### src/rtl/tick_pkg.sv
// rtl/tick_pkg.sv - shared timebase types: FSM encoding and tap bit mapping
package tick_pkg;

    typedef enum logic [1:0] {
        HALT  = 2'd0,
        RUN   = 2'd1,
        BURST = 2'd2
    } tick_state_e;

    // Geometric spread of NTAPS taps across a WIDTH-bit counter, first tap at bit 0, last at the MSB
    function automatic int tap_bit(input int i, input int width, input int ntaps);
        return (i * (width - 1)) / (ntaps - 1);
    endfunction

endpackage

### src/rtl/tap_strobe_gen.sv
// rtl/tap_strobe_gen.sv - registered one-cycle tap strobes from the pre-advance count
module tap_strobe_gen
    import tick_pkg::*;
#(
    parameter int WIDTH = 27,
    parameter int NTAPS = 6
) (
    input  logic             clk,
    input  logic             rst,
    input  logic [WIDTH-1:0] cnt_i,
    input  logic             adv_i,
    input  logic             sync_i,
    output logic [NTAPS-1:0] taps_o
);

    logic [WIDTH-1:0] cnt_nxt;
    logic [NTAPS-1:0] fire;
    logic [NTAPS-1:0] taps_q;
    logic [NTAPS-1:0] taps_d;

    assign cnt_nxt = cnt_i + WIDTH'(1);

    // A tap fires when the new count has bit B set and all bits below it clear; the wrap to 0 never matches
    for (genvar g = 0; g < NTAPS; g++) begin : g_tap
        localparam int B = tap_bit(g, WIDTH, NTAPS);
        localparam logic [WIDTH-1:0] LOW_MASK = (WIDTH'(1) << B) - WIDTH'(1);
        assign fire[g] = cnt_nxt[B] && ((cnt_nxt & LOW_MASK) == '0);
    end

    always_comb begin
        taps_d = '0;
        if (adv_i && !sync_i) begin
            taps_d = fire;
        end
    end

    always_ff @(posedge clk) begin
        if (rst) begin
            taps_q <= '0;
        end else begin
            taps_q <= taps_d;
        end
    end

    assign taps_o = taps_q;

endmodule

### src/rtl/tap_prescaler.sv
// rtl/tap_prescaler.sv - free-running prescale timebase with run/halt/burst control and tap strobes
module tap_prescaler
    import tick_pkg::*;
#(
    parameter int WIDTH = 27,
    parameter int NTAPS = 6,
    parameter int STEPW = 16
) (
    input  logic             clk,
    input  logic             rst,
    input  logic             run,
    input  logic             step_req,
    input  logic [STEPW-1:0] step_n,
    input  logic             sync,
    output logic [NTAPS-1:0] taps,
    output logic [WIDTH-1:0] cnt,
    output logic             busy,
    output logic             step_done
);

    tick_state_e      state_q, state_d;
    logic [WIDTH-1:0] cnt_q, cnt_d;
    logic [STEPW-1:0] rem_q, rem_d;
    logic             done_q, done_d;
    logic             adv;

    always_comb begin
        state_d = state_q;
        cnt_d   = cnt_q;
        rem_d   = rem_q;
        done_d  = 1'b0;
        adv     = 1'b0;
        if (sync) begin
            // Realign phase; a burst in flight is abandoned without a completion pulse
            cnt_d = '0;
            rem_d = '0;
            if (state_q == BURST) begin
                state_d = HALT;
            end
        end else begin
            unique case (state_q)
                HALT: begin
                    if (run) begin
                        state_d = RUN;
                    end else if (step_req) begin
                        if (step_n != '0) begin
                            state_d = BURST;
                            rem_d   = step_n;
                        end else begin
                            done_d = 1'b1;
                        end
                    end
                end
                RUN: begin
                    if (run) begin
                        adv = 1'b1;
                    end else begin
                        state_d = HALT;
                    end
                end
                BURST: begin
                    adv   = 1'b1;
                    rem_d = rem_q - STEPW'(1);
                    if (rem_q == STEPW'(1)) begin
                        state_d = HALT;
                        done_d  = 1'b1;
                    end
                end
                default: state_d = HALT;
            endcase
            if (adv) begin
                cnt_d = cnt_q + WIDTH'(1);
            end
        end
    end

    always_ff @(posedge clk) begin
        if (rst) begin
            state_q <= HALT;
            cnt_q   <= '0;
            rem_q   <= '0;
            done_q  <= 1'b0;
        end else begin
            state_q <= state_d;
            cnt_q   <= cnt_d;
            rem_q   <= rem_d;
            done_q  <= done_d;
        end
    end

    tap_strobe_gen #(
        .WIDTH (WIDTH),
        .NTAPS (NTAPS)
    ) u_strobe (
        .clk    (clk),
        .rst    (rst),
        .cnt_i  (cnt_q),
        .adv_i  (adv),
        .sync_i (sync),
        .taps_o (taps)
    );

    assign cnt       = cnt_q;
    assign busy      = (state_q == BURST);
    assign step_done = done_q;

endmodule

### config.mk
export PLATFORM = ihp-sg13g2
export DESIGN_NAME = tap_prescaler
export DESIGN_NICKNAME = d
export VERILOG_FILES = /design/src/rtl/tick_pkg.sv /design/src/rtl/tap_strobe_gen.sv /design/src/rtl/tap_prescaler.sv
export SDC_FILE = /design/constraint.sdc
export NUM_CORES = 1
export LEC_CHECK = 0
export ABC_AREA = 1
export BUFFER_PORTS_ARGS = -buffer_cell sg13g2_buf_2
export CAP_MARGIN = 20
export CORE_MARGIN = 35
export CORE_UTILIZATION = 39
export CTS_CLUSTER_SIZE = 8
export DETAILED_ROUTE_END_ITERATION = 7
export GPL_ROUTABILITY_DRIVEN = 0
export SLEW_MARGIN = 20
export SYNTH_ARGS = -nofsm -noshare
export SYNTH_HDL_FRONTEND = slang
export SYNTH_SLANG_ARGS = --single-unit
### constraint.sdc
create_clock -name clk -period 1.7 [get_ports clk]
set_input_delay 0.255 -clock clk [delete_from_list [all_inputs] [get_ports clk]]
set_output_delay 0.255 -clock clk [all_outputs]
set_load 0.05 [all_outputs]
### ihp-sg13g2_excerpts/config.mk
# Excerpt of ihp-sg13g2/config.mk
# The design's config.mk overrides what is set with ?=.
export DONT_USE_CELLS += \
sg13g2_lgcp_1 \
sg13g2_sighold \
sg13g2_slgcp_1 \
sg13g2_dfrbp_2
export MIN_ROUTING_LAYER    ?= Metal2
export MAX_ROUTING_LAYER    ?= Metal5
### ihp-sg13g2_excerpts/tech.lef
# Excerpt of ihp-sg13g2/lef/sg13g2_tech.lef
LAYER Metal2
  TYPE ROUTING ;
  DIRECTION VERTICAL ;
  PITCH 0.48 ;
  WIDTH 0.20 ;
END Metal2
LAYER Metal3
  TYPE ROUTING ;
  DIRECTION HORIZONTAL ;
  PITCH 0.42 ;
  WIDTH 0.20 ;
END Metal3
LAYER Metal4
  TYPE ROUTING ;
  DIRECTION VERTICAL ;
  PITCH 0.48 ;
  WIDTH 0.20 ;
END Metal4
LAYER Metal5
  TYPE ROUTING ;
  DIRECTION HORIZONTAL ;
  PITCH 0.42 ;
  WIDTH 0.20 ;
END Metal5
# Excerpt of ihp-sg13g2/lef/sg13g2_stdcell.lef
SITE CoreSite
  CLASS CORE ;
  SIZE 0.48 BY 3.78 ;
END CoreSite
### ihp-sg13g2_excerpts/setRC.tcl
# Excerpt of ihp-sg13g2/setRC.tcl
# Resistance in kohm and capacitance in pF, per um of wire. Final timing uses extracted values instead.
set_layer_rc -layer Metal2 -resistance 2.53519E-03 -capacitance 1.69121E-04
set_layer_rc -layer Metal3 -resistance 1.54329E-03 -capacitance 1.82832E-04
set_layer_rc -layer Metal4 -resistance 6.31424E-04 -capacitance 1.66454E-04
set_layer_rc -layer Metal5 -resistance 6.84051E-04 -capacitance 8.57431E-05
set_wire_rc -signal -resistance 2.07259E-03 -capacitance 1.73072E-04
set_wire_rc -clock -resistance 2.48603E-03 -capacitance 1.44812E-04
### ihp-sg13g2_excerpts/cells.lib
/* An excerpt, not the whole library; the values are those that the flow read. It holds, for a
   selection of cell families, the type with the most total area after synthesis (run 1). Some cells
   of the worst setup path after layout (run 1) are included. Delay tables are given for some arcs
   of that path. The other tables are samples, cut to their first index points. Everything else is
   left out. */
/* ihp-sg13g2/lib/sg13g2_stdcell_typ_1p20V_25C.lib */
library (sg13g2_stdcell_typ_1p20V_25C) {
  delay_model : table_lookup;
  capacitive_load_unit (1,pf);
  leakage_power_unit : "1pW";
  time_unit : "1ns";
  voltage_unit : "1V";
  nom_temperature : 25;
  nom_voltage : 1.2;
  operating_conditions (sg13g2_stdcell_typ_1p20V_25C) {
    process : 1;
    temperature : 25;
    voltage : 1.2;
  }
  lu_table_template (TIMING_DELAY_7x7ds1) {
    variable_1 : input_net_transition;
    variable_2 : total_output_net_capacitance;
  }
  power_lut_template (passive_POWER_7x1ds1) {
    variable_1 : input_transition_time;
  }
  cell (sg13g2_dfrbpq_1) {
    area : 48.9888;
    cell_leakage_power : 510.516;
    pin (Q) {
      direction : "output";
      function : "IQ";
    }
    pin (CLK) {
      direction : "input";
      capacitance : 0.00276968;
      internal_power () {
        rise_power (passive_POWER_7x1ds1) {
          index_1 ("0.0186, 0.0966");
          values ( \
            "0.0110468, 0.0106605" \
          );
        }
      }
    }
    pin (D) {
      direction : "input";
      capacitance : 0.00141962;
    }
    pin (RESET_B) {
      direction : "input";
      capacitance : 0.00508666;
    }
    ff (IQ,IQN) {
      clear : "RESET_B'";
      clocked_on : "CLK";
      next_state : "D";
    }
  }
  cell (sg13g2_dfrbpq_2) {
    area : 50.8032;
    pin (Q) {
      direction : "output";
      function : "IQ";
      timing () {
        related_pin : "CLK";
        timing_sense : non_unate;
        timing_type : rising_edge;
        cell_fall (TIMING_DELAY_7x7ds1) {
          index_1 ("0.0186, 0.0966, 0.174, 0.3294, 0.6408, 1.263, 2.5074");
          index_2 ("0.001, 0.0468, 0.078, 0.1296, 0.216, 0.36, 0.6");
          values ( \
            "0.166796, 0.229169, 0.264228, 0.321604, 0.417295, 0.576601, 0.841756", \
            "0.204373, 0.266674, 0.301771, 0.359087, 0.454836, 0.614001, 0.879566", \
            "0.229688, 0.291984, 0.327085, 0.384473, 0.480137, 0.639458, 0.904642", \
            "0.266348, 0.328652, 0.363775, 0.42114, 0.516847, 0.676008, 0.941281", \
            "0.317347, 0.379652, 0.414753, 0.472102, 0.567793, 0.727, 0.992259", \
            "0.386113, 0.448498, 0.483598, 0.540978, 0.636648, 0.795895, 1.06114", \
            "0.47277, 0.535037, 0.570129, 0.627507, 0.723248, 0.882508, 1.14765" \
          );
        }
      }
    }
    pin (CLK) {
      direction : "input";
      capacitance : 0.00277906;
    }
    pin (D) {
      direction : "input";
      capacitance : 0.00142328;
    }
    pin (RESET_B) {
      direction : "input";
      capacitance : 0.00513072;
    }
    ff (IQ,IQN) {
      clear : "RESET_B'";
      clocked_on : "CLK";
      next_state : "D";
    }
  }
  cell (sg13g2_nand2_1) {
    area : 7.2576;
    cell_leakage_power : 81.2456;
    pin (Y) {
      direction : "output";
      function : "!(A*B)";
    }
    pin (A) {
      direction : "input";
      capacitance : 0.00288593;
    }
    pin (B) {
      direction : "input";
      capacitance : 0.00297812;
    }
  }
  cell (sg13g2_nand2_2) {
    area : 10.8864;
    pin (Y) {
      direction : "output";
      function : "!(A*B)";
      timing () {
        related_pin : "A";
        timing_sense : negative_unate;
        timing_type : combinational;
        cell_fall (TIMING_DELAY_7x7ds1) {
          index_1 ("0.0186, 0.0966, 0.174, 0.3294, 0.6408, 1.263, 2.5074");
          index_2 ("0.001, 0.0468, 0.078, 0.1296, 0.216, 0.36, 0.6");
          values ( \
            "0.027759, 0.128487, 0.194985, 0.3049, 0.488909, 0.795165, 1.30555", \
            "0.0486642, 0.169885, 0.237191, 0.347275, 0.531201, 0.837848, 1.34838", \
            "0.0604594, 0.205843, 0.277278, 0.388975, 0.572965, 0.879277, 1.39052", \
            "0.0763355, 0.262417, 0.345925, 0.467489, 0.655471, 0.962134, 1.4726", \
            "0.099341, 0.346731, 0.452737, 0.598365, 0.809961, 1.12933, 1.64114", \
            "0.131764, 0.467953, 0.607116, 0.796369, 1.05556, 1.42464, 1.97195", \
            "0.178595, 0.631576, 0.82412, 1.07624, 1.41814, 1.88283, 2.53313" \
          );
        }
      }
    }
    pin (A) {
      direction : "input";
      capacitance : 0.00559162;
    }
    pin (B) {
      direction : "input";
      capacitance : 0.00571313;
    }
  }
  cell (sg13g2_nor3_1) {
    area : 9.072;
    cell_leakage_power : 95.0841;
    pin (Y) {
      direction : "output";
      function : "!(A+B+C)";
    }
    pin (A) {
      direction : "input";
      capacitance : 0.00301098;
    }
    pin (B) {
      direction : "input";
      capacitance : 0.00302226;
    }
    pin (C) {
      direction : "input";
      capacitance : 0.00289876;
    }
  }
}
Cells and area after synthesis (run 1), for the excerpt's cell types

Cells by type:

| cell                          | count | area of all instances (sq um) |
|---|---|---|
| dfrbpq_1                      | 52    | 2,547.4 |
| nand2_1                       | 39    | 283.0 |
| nor3_1                        | 31    | 281.2 |
| nand2_2                       | 3     | 32.7 |
| types not in the excerpt (22) | 209   | 1,770.8 |
| total                         | 334   | 4,915.1 |

Cell delays on the worst setup path of the routed design (run 1)

With extracted wires. A load is pins plus wire; the timer also models wire resistance, so a delay can differ from the table's value at that load.

Kind: register to register
Clock arrival at the launching flip-flop: 0.2338 ns

Arc by arc:

| cell     | pins   | edges      | wire delay to the input (ns) | slew at the input (ns) | output load (pF) | arc delay (ns) |
|---|---|---|---|---|---|---|
| dfrbpq_2 | CLK->Q | rise->fall | 0.0000                       | 0.0527                 | 0.0198           | 0.2088 |
| inv_4    | A->Y   | fall->rise | 0.0001                       | 0.0429                 | 0.0085           | 0.0274 |
| nand3_1  | B->Y   | rise->fall | 0.0000                       | 0.0205                 | 0.0112           | 0.1155 |
| nand2_2  | A->Y   | fall->rise | 0.0002                       | 0.1153                 | 0.0102           | 0.0605 |
| nand3_1  | B->Y   | rise->fall | 0.0001                       | 0.0471                 | 0.0094           | 0.1145 |
| nor3_2   | B->Y   | fall->rise | 0.0001                       | 0.1051                 | 0.0081           | 0.1236 |
| nand4_1  | A->Y   | rise->fall | 0.0001                       | 0.0922                 | 0.0097           | 0.1542 |
| nor3_2   | B->Y   | fall->rise | 0.0001                       | 0.1436                 | 0.0168           | 0.1724 |
| nand4_1  | B->Y   | rise->fall | 0.0003                       | 0.1442                 | 0.0106           | 0.1900 |
| nor3_2   | A->Y   | fall->rise | 0.0001                       | 0.1553                 | 0.0183           | 0.1863 |
| nand2_2  | A->Y   | rise->fall | 0.0002                       | 0.1500                 | 0.0130           | 0.0929 |
| nand2b_2 | B->Y   | fall->rise | 0.0002                       | 0.0692                 | 0.0037           | 0.0371 |
| nor2b_2  | B_N->Y | rise->rise | 0.0000                       | 0.0278                 | 0.0039           | 0.0917 |

Arrival: 1.8100 ns
Data required time: 1.8150 ns
Path slack: 0.0050 ns

==> results of run 1 <==
[per-stage QoR]
stage,cells,utilization (%),instance area [um2],hold WS [ns]
3_5_place_dp,457,50.1,5930,0.272
3_3_place_gp,457,50.1,5930,0.272
6_report,481,52.2,6180,0.147
4_1_cts,473,51.6,6110,0.128
2_1_floorplan,385,-,5300,0.283
5_1_grt,481,52.2,6180,0.121
[worst paths after layout]
| check | from | slack, ns | to | cells after the start |
|---|---|---|---|---|
| worst max-delay path | state_q[1] | 0.005 | cnt[25] | 12 |
| worst min-delay path | rst | 0.15 | state_q[0] | 2 |
| worst max register to register | state_q[1] | 0.005 | cnt[25] | 12 |
| worst min register to register | cnt[5] | 0.28 | u_strobe.taps_o[1] | 1 |
[routing by layer]
| layer | track usage [%] | share of wire, % |
|---|---|---|
| Metal5 | 0 | 0 |
| Metal4 | 0 | 0.96 |
| Metal3 | 7.12 | 46 |
| Metal2 | 10.1 | 53 |
[final cells by class]
class                           instances  area share [%]
Tie cell                               52            6.11
Clock inverter                          4           0.352
Inverter                               44            3.99
Multi-Input combinational cell        228            33.4
Clock buffer                           12            2.47
Sequential cell                        52            41.4
Timing Repair Buffer                   89            12.3
[placed cells by master (no fill, tap or decap)]
master and instances:
nand2_2 3, buf_4 10, buf_1 33, nor3_1 30, dfrbpq_2 8, nand2_1 39
nor2b_1 10, inv_4 1, and3_1 1, o21ai_1 20, nand2b_1 7, dfrbpq_1 44
nor4_1 5, nor2b_2 3, nand2b_2 1, nand4_1 8, nor2_1 38, nand3b_1 3
nor3_2 4, nand3_1 14, tiehi 52, a22oi_1 2, inv_2 1, inv_1 46
a21o_1 4, buf_2 58, a221oi_1 5, a21oi_1 29, and2_1 2
[worst max-delay path, delay by kind of cell, from the launching register on]
kind	cells	cell delay, ns
AND/OR/NAND/NOR	11	1.33
flip-flops	1	0.21
buffers and inverters	1	0.03
[registers in the layout, summed over array words and instances (netlist names)]
name             count
cnt                 27
state_q              2
rem_q               16
u_strobe.taps_o      6
step_done            1
[kinds of logic after synthesis]
| group | Yosys count | share of synthesized area (%) |
|---|---|---|
| AND/OR/NAND/NOR | 168 | 29.7 |
| AO/OA/AOI/OAI | 60 | 12.0 |
| buffers and inverters | 53 | 6.35 |
| flip-flops | 52 | 51.8 |
| other | 1 | 0.148 |
[repair_timing]
action                                  in CTS  in global routing
endpoints found under the setup margin       0                  6
resized for setup                            0                  5
setup buffers                                0                  9
[where the power goes]
group	switching [mW]	internal, mW
Sequential	0.00951	1.67
Clock	0.274	0.222
Combinational	0.119	0.0660
==> out/metrics.cfg, run 1 <==
[outcome]
status=completed

[timing]
finClkSkew_ns=0.00773
fin_ws_ns=0.00502
maxSlewViolCount=0
rsz0062_at_grt=yes
slew_headroom_pct=91.5
fmax_mhz=590
drv_fanout=0
hold_violations=0
fin_crit_sh_pct=99.7
fin_tns_setup_ns=0
setup_viol=0
worst_slew_pin_slew_ns=0.212
final.min_clock_period_ns=1.69

[critical_path]
worstPathArrival_ns=1.81
max_stage_delay_ns=0.21
crit_type=flop to flop
start_kind=flop
required_ns=1.82
crit_path_frequent_cell=nor3_2
critPathMaxFanout=4
worstSetupEndpointType=flop
critical_path.cell_chain=inv_4 > nand3_1 > nand2_2 > nand3_1 > nor3_2 > nand4_1 > nor3_2 > nand4_1 > nor3_2 > nand2_2 > nand2b_2 > nor2b_2
cp_slowest_cell=dfrbpq_2

[cts]
cts_tree=done
cts_sinks=52
cts_hold_buf=0
insertion_delay_ns=0.24
cts_inserted_buffers=9
cts_root_buf=buf_4
cts_htree_levels=3
clk_pin_slew_worst_paths_ns=0.05
cts_buffer_depth=2

[synthesis]
synth_common_cells=dfrbpq_1, inv_1, nand2_1, nor2_1, nor3_1
synthesis.instances=334
ys_types=26
synth_top_cell_area_share_pct=51.8
synthTopCellsByArea=dfrbpq_1, nand2_1, nor3_1
synth_flop_cell=dfrbpq_1
yosysSeqAreaShare_pct=51.8
yosys_warnings=1
avgSynthCellArea_um2=14.7
synth_area_mm2=0.00492
yosysMostFrequentCell=dfrbpq_1
synth_area_leader_cell=dfrbpq_1
ys_ff_latch=52

[routing]
wl_metal2_um=5630
drt_iter0_markers=142
vias_per_cell=5.37
ant_nets=0
wl_metal3_um=4920
wl_per_cell_um=22.1
drc=0
wl_metal4_um=102
wirelength_um=10700
drt-pass1-iter-count=4
vias=2581

[floorplan]
tap_cells=0
initial_utilization_pct=41.5
die_height_um=182
dieArea_mm2=0.0332
die_x_um=182
io_pins=56
rows=28
coreArea_mm2=0.0118

[pwr]
p_per_area_mw_per_mm2=382
p_leak_nw=371
ir_worst_vdd_mv=3.53
totalPowerFinal_mw=2.36

[placement]
preCtsSetupSlack_ns=-0.0350
dpl.hpwl_um=8590
numPortBuffers=55

[global_route]
track_usage_pct=4.23
grt_max_degree=9
grt_antenna_before_repair=0
gr-total-overflow=0
grt_pass1_wl_um=16200
grt_pass1_vias=2587

[worst_hold_path]
hold_path_class=input pin to flop

[final_layout]
regArea_mm2=0.00256
drive_gt1_share_pct=18.5
area_delta_synth_final_pct=25.8
n_antenna_cell=0
multi_input_comb_area_mm2=0.00206
final_nets=497
nFillCells=711

[run]
drv_cap=0

(Power assumes the default switching activity.)
==> run 2: changes to the inputs <==
ABC_AREA = unset   (was 1)
ABC_CLOCK_PERIOD_IN_PS = 1700   (was unset)
==> run 2 against run 1 <==
  * Clock-buffer cell count shrank 3
  * Core utilization is 3.6 points lower
  * Final cell count decreased by 11%
  * Clock power down 4.4%
==> out/metrics.cfg, run 2 <==
[cts]
cts_buffer_depth=2  ; unchanged
cts_sinks=52  ; unchanged
cts_resized=0  ; unchanged
cts_inserted_buffers=9  ; unchanged
insertion_delay_ns=0.23  ; about the same
cts_htree_levels=3  ; unchanged
cts_hold_buf=0  ; unchanged
cts_root_buf=buf_4
cts_tree=done
clk_pin_slew_worst_paths_ns=0.05  ; about the same
cts_setup_buffers=0  ; unchanged

[synthesis]
synth_flop_cell=dfrbpq_1
synth_area_mm2=0.00519  ; +5.6%
yosys_warnings=1  ; unchanged
avgSynthCellArea_um2=17.0  ; +15%
ys_types=37  ; +42%
synth_common_cells=dfrbpq_1, nor2_1, a21oi_1, nand2_1, xor2_1
synth_top_cell_area_share_pct=49.1  ; -2.7 points
yosysSeqAreaShare_pct=49.1  ; -2.7 points
synthTopCellsByArea=dfrbpq_1, nor2_1, xor2_1
synth_area_leader_cell=dfrbpq_1
ys_ff_latch=52  ; unchanged
yosysMostFrequentCell=dfrbpq_1
synthesis.instances=306  ; -8.4%

[outcome]
status=completed

[routing]
vias_per_cell=5.59  ; +4.1%
wirelength_um=10700  ; +0.31%
ant_nets=0  ; unchanged
vias=2386  ; -7.6%
drt_iter0_markers=104  ; -27%
wl_per_cell_um=25.0  ; +13%
drc=0  ; unchanged
drt-pass1-iter-count=4  ; unchanged

[final_layout]
final_common_cell=buf_2
nFillCells=786  ; +11%
area_delta_synth_final_pct=18.4
drive_gt1_share_pct=17.3  ; -1.2 points
final_nets=446  ; -10%
n_antenna_cell=0  ; unchanged
layout_common_cells=buf_2, dfrbpq_1, tiehi, nor2_1
largest_reg_flops=27  ; unchanged
fin_util_pct=48.7  ; -3.6 points

[floorplan]
dieArea_mm2=0.0344  ; +3.4%
tap_cells=0  ; unchanged
io_pins=56  ; unchanged
coreArea_mm2=0.0126  ; +6.7%
initial_utilization_pct=41.1  ; -0.43 points
rows=29  ; +3.6%
die_x_um=185  ; +1.7%
die_height_um=185  ; +1.7%

[timing]
fmax_mhz=709  ; +20%
fin_tns_setup_ns=0  ; unchanged
fin_crit_sh_pct=83.0  ; -17 points
slew_headroom_pct=85.9  ; -5.6 points
drv_fanout=0  ; unchanged
maxSlewViolCount=0  ; unchanged
final.min_clock_period_ns=1.41  ; -0.284 ns
rsz0062_at_grt=no
worst_slew_pin_slew_ns=0.354  ; +0.141 ns
finClkSkew_ns=0.00588  ; -0.00185 ns
setup_viol=0  ; unchanged
hold_violations=0  ; unchanged

[placement]
dpl.hpwl_um=8650  ; +0.72%
numPortBuffers=55  ; unchanged

[worst_hold_path]
hold_path_class=input pin to flop
worstHoldStart=rst

[global_route]
gr-total-overflow=0  ; unchanged
grt_antenna_before_repair=0  ; unchanged
track_usage_pct=4.27  ; +0.039 points
grt_pass1_vias=2511  ; -2.9%
grt_pass1_wl_um=16700  ; +3.0%
grt_max_degree=9  ; unchanged

[critical_path]
worstSetupEndpointType=flop
required_ns=1.81  ; about the same
worstPathArrival_ns=1.52  ; -0.29 ns
crit_type=flop to flop
start_kind=flop
critPathMaxFanout=8  ; +4
timing.rr.start=state_q[0]
worstSetupStartpoint=state_q[0]

[pwr]
totalPowerFinal_mw=2.34  ; -1.0%
ir_worst_vdd_mv=3.48  ; -1.2%
p_per_area_mw_per_mm2=381  ; -0.46%
p_leak_nw=419  ; +13%

[run]
drv_cap=0  ; unchanged

==> run 2: cell count changes in the layout (fill, tap and decap cells not counted), moves of 9 or more <==
cell and delta:
buf_1 -18, inv_1 -33, nand2_1 -16, nor2b_1 -9
nor3_1 -17, o21ai_1 -13, xnor2_1 +9, xor2_1 +17
==> run 2: logic make-up after synthesis <==
kind of cell	count (synthesis)	share of synthesized area, %
AND/OR/NAND/NOR	157	29.2
XOR/XNOR	26	7.27
other	1	0.140
buffers and inverters	25	5.28
flip-flops	52	49.1
multiplexers	2	0.699
AO/OA/AOI/OAI	43	8.35
==> run 2: cell type report <==
cell class	count	area (um2)	area share (%)
tie cells	52	377	6.14
repair buffers	72	640	10.4
inverters	10	67.1	1.09
flip-flops and latches	52	2550	41.5
multi-input cells	228	2360	38.4
clock buffers	9	131	2.13
clock inverters	4	21.8	0.354
==> run 2: per-stage QoR <==
step	setup WS, ns	cell area, um2	std cells	hold slack [ns]
2_1_floorplan	0.371	5560	357	0.284
3_3_place_gp	0.330	5990	414	0.305
3_5_place_dp	0.284	5990	414	0.302
4_1_cts	0.291	6150	427	0.141
5_1_grt	0.147	6150	427	0.132
6_report	0.289	6150	427	0.154
==> run 2: power by group <==
group	total (mW)	switching [mW]	internal [mW]
logic	0.177	0.108	0.0680
clock network	0.474	0.271	0.203
registers	1.69	0.0152	1.67
==> run 2: worst paths after layout <==
path	to	slack [ns]	cells after the start
max	cnt[8]	0.29	6
min	state_q[0]	0.15	2
max reg2reg	cnt[8]	0.29	6
min reg2reg	rem_q[3]	0.31	2
==> run 2: routing by layer <==
| layer | global-route usage, % | part of all wire [%] | routed length, um |
|---|---|---|---|
| Metal2 | 10.9 | 57 | 6080 |
| Metal3 | 6.61 | 42 | 4520 |
| Metal4 | 0 | 0.77 | 82 |
| Metal5 | 0 | 0 | 0 |
==> run 2: worst max-delay path, cell delays in order, from the launching register on <==
cell	delay [ns]
dfrbpq_1	0.28
nand3b_1	0.21
a21oi_2	0.21
buf_1	0.21
nand4_1	0.18
xor2_1	0.14
nor2_1	0.07
==> run 3: changes to the inputs <==
ABC_CLOCK_PERIOD_IN_PS = 1500   (was 1700)
clock period = 1.5 ns   (was 1.7 ns; I/O delays follow)
==> run 3 against run 2 <==
  * First-iteration DRC count is 15% higher
  * Hold slack got worse by 0.024 ns
  * Sequential share of layout area barely moved
  * Wire length increased by 1.1%
  * Clock-buffer cell count did not move
  * Fmax is 7.5% higher
  * Final cell count increased by 0.70%
  * Setup slack got worse by 0.10 ns
  * Power increased by 13%
  * Sequential power increased by 13%
  * Critical path type unchanged
  * Highest routed layer is now Metal5
==> out/metrics.cfg, run 3 (synthesized netlist as in run 2, its figures left out) <==
[outcome]
status=completed

[global_route]
grt_pass1_wl_um=16700  ; about the same
grt_max_degree=9  ; unchanged
grt_antenna_before_repair=0  ; unchanged
track_usage_pct=4.26  ; -0.011 points
grt_pass1_vias=2464  ; -1.9%
gr-total-overflow=0  ; unchanged

[routing]
wl_per_cell_um=25.1  ; +0.40%
ant_nets=0  ; unchanged
wl_metal3_um=4560  ; +0.86%
drt-pass1-iter-count=4  ; unchanged
drt_iter0_markers=120  ; +15%
vias=2384  ; -0.084%
wl_metal4_um=99  ; +21%
vias_per_cell=5.54  ; -0.78%
drc=0  ; unchanged
wl_metal2_um=6140  ; +0.99%
wirelength_um=10800  ; +1.1%

[final_layout]
drive_gt1_share_pct=17.2  ; -0.12 points
area_delta_synth_final_pct=18.6
design_area_mm2=0.00615  ; +0.12%
final_nets=449  ; +0.67%
layout_common_cells=buf_2, dfrbpq_1, tiehi, nor2_1
n_antenna_cell=0  ; unchanged
nFillCells=761  ; -3.2%
final_common_cell=buf_2
largest_reg_flops=27  ; unchanged
fin_util_pct=48.7  ; +0.057 points

[cts]
insertion_delay_ns=0.24  ; about the same
cts_root_buf=buf_4
cts_tree=done
cts_inserted_buffers=9  ; unchanged
cts_resized=0  ; unchanged
cts_hold_buf=0  ; unchanged
cts_setup_buffers=0  ; unchanged
clk_pin_slew_worst_paths_ns=0.05  ; about the same
cts_htree_levels=3  ; unchanged
cts_sinks=52  ; unchanged
cts_buffer_depth=2  ; unchanged

[critical_path]
r2r_slack_ns=0.19  ; -0.10 ns
worstSetupEndpointType=flop
critPathMaxFanout=8  ; unchanged
crit_type=flop to flop
worstPathArrival_ns=1.41  ; -0.11 ns
r2r-end=step_done
start_kind=flop
r2r_cells=5  ; -1
required_ns=1.60  ; -0.21 ns
timing.rr.start=rem_q[4]

[floorplan]
dieArea_mm2=0.0344  ; unchanged
tap_cells=0  ; unchanged
coreArea_mm2=0.0126  ; unchanged
rows=29  ; unchanged
io_pins=56  ; unchanged
initial_utilization_pct=41.1  ; unchanged
die_x_um=185  ; unchanged
die_height_um=185  ; unchanged

[timing]
slew_headroom_pct=87.2  ; +1.3 points
fin_crit_sh_pct=87.5  ; +4.5 points
hold_violations=0  ; unchanged
fmax_mhz=762  ; +7.5%
rsz0062_at_grt=no
fin_tns_setup_ns=0  ; unchanged
maxSlewViolCount=0  ; unchanged
final.min_clock_period_ns=1.31  ; -0.0980 ns
fin_ws_ns=0.188  ; -0.102 ns
worst_slew_pin_slew_ns=0.321  ; -0.0323 ns
setup_viol=0  ; unchanged
finClkSkew_ns=0.00975  ; +0.00388 ns
drv_fanout=0  ; unchanged

[run]
drv_cap=0  ; unchanged

[pwr]
p_leak_nw=424  ; +1.2%
p_per_area_mw_per_mm2=431  ; +13%
totalPowerFinal_mw=2.65  ; +13%
ir_worst_vdd_mv=6.74  ; +94%

[worst_hold_path]
hold_path_class=input pin to flop
worstHoldStart=rst
hold-path-endpoint=state_q[0]
min_path_cells=2  ; unchanged

[placement]
dpl.hpwl_um=8690  ; +0.44%
place_area_mm2=0.00600  ; +0.12%
preCtsSetupSlack_ns=0.112  ; -0.172 ns
numPortBuffers=55  ; unchanged

-- run 3: report_power, final --
part	internal, mW	switching, mW	total [mW]
sequential	1.90	0.0154	1.91
clock	0.230	0.313	0.543
combinational	0.0759	0.124	0.200
-- run 3: metrics by stage --
step	cells	hold WS, ns
after floorplan	357	0.278
after global placement	417	0.300
after detailed placement	417	0.306
after CTS	430	0.116
after global routing	430	0.107
final	430	0.130
-- run 3: critical path, cell delays in order (launching register included) --
cell and delay (ns):
dfrbpq_1 0.25, or4_1 0.28, nor4_2 0.19, nand4_1 0.22
mux2_1 0.16, nor3_1 0.08
-- run 3: area by class of cell --
cell class / count / area, um2 / area share [%]
Clock inverter: 4 / 21.8 / 0.354
Timing Repair Buffer: 75 / 648 / 10.5
Inverter: 10 / 67.1 / 1.09
Clock buffer: 9 / 131 / 2.12
Multi-Input combinational cell: 228 / 2360 / 38.4
Sequential cell: 52 / 2550 / 41.4
Tie cell: 52 / 377 / 6.13
-- run 3: how the worst max path moves through the flow --
stage / start / endpoint / slack [ns] / cells after the start
final: rem_q[4] / step_done / 0.19 / 5
after global routing: state_q[1] / cnt[5] / 0.04 / 6
after CTS: state_q[1] / cnt[5] / 0.17 / 6
after detailed placement: step_n[3] / rem_q[10] / 0.11 / 7
after global placement: step_n[3] / rem_q[10] / 0.11 / 7
after floorplan: cnt[4] / cnt[26] / 0.17 / 5
-- run 3: per-layer routing --
metal | GRT usage (%) | share of wire (%)
Metal2 | 11.0 | 57
Metal4 | 0 | 0.92
Metal5 | 0 | 0.019
Metal3 | 6.51 | 42
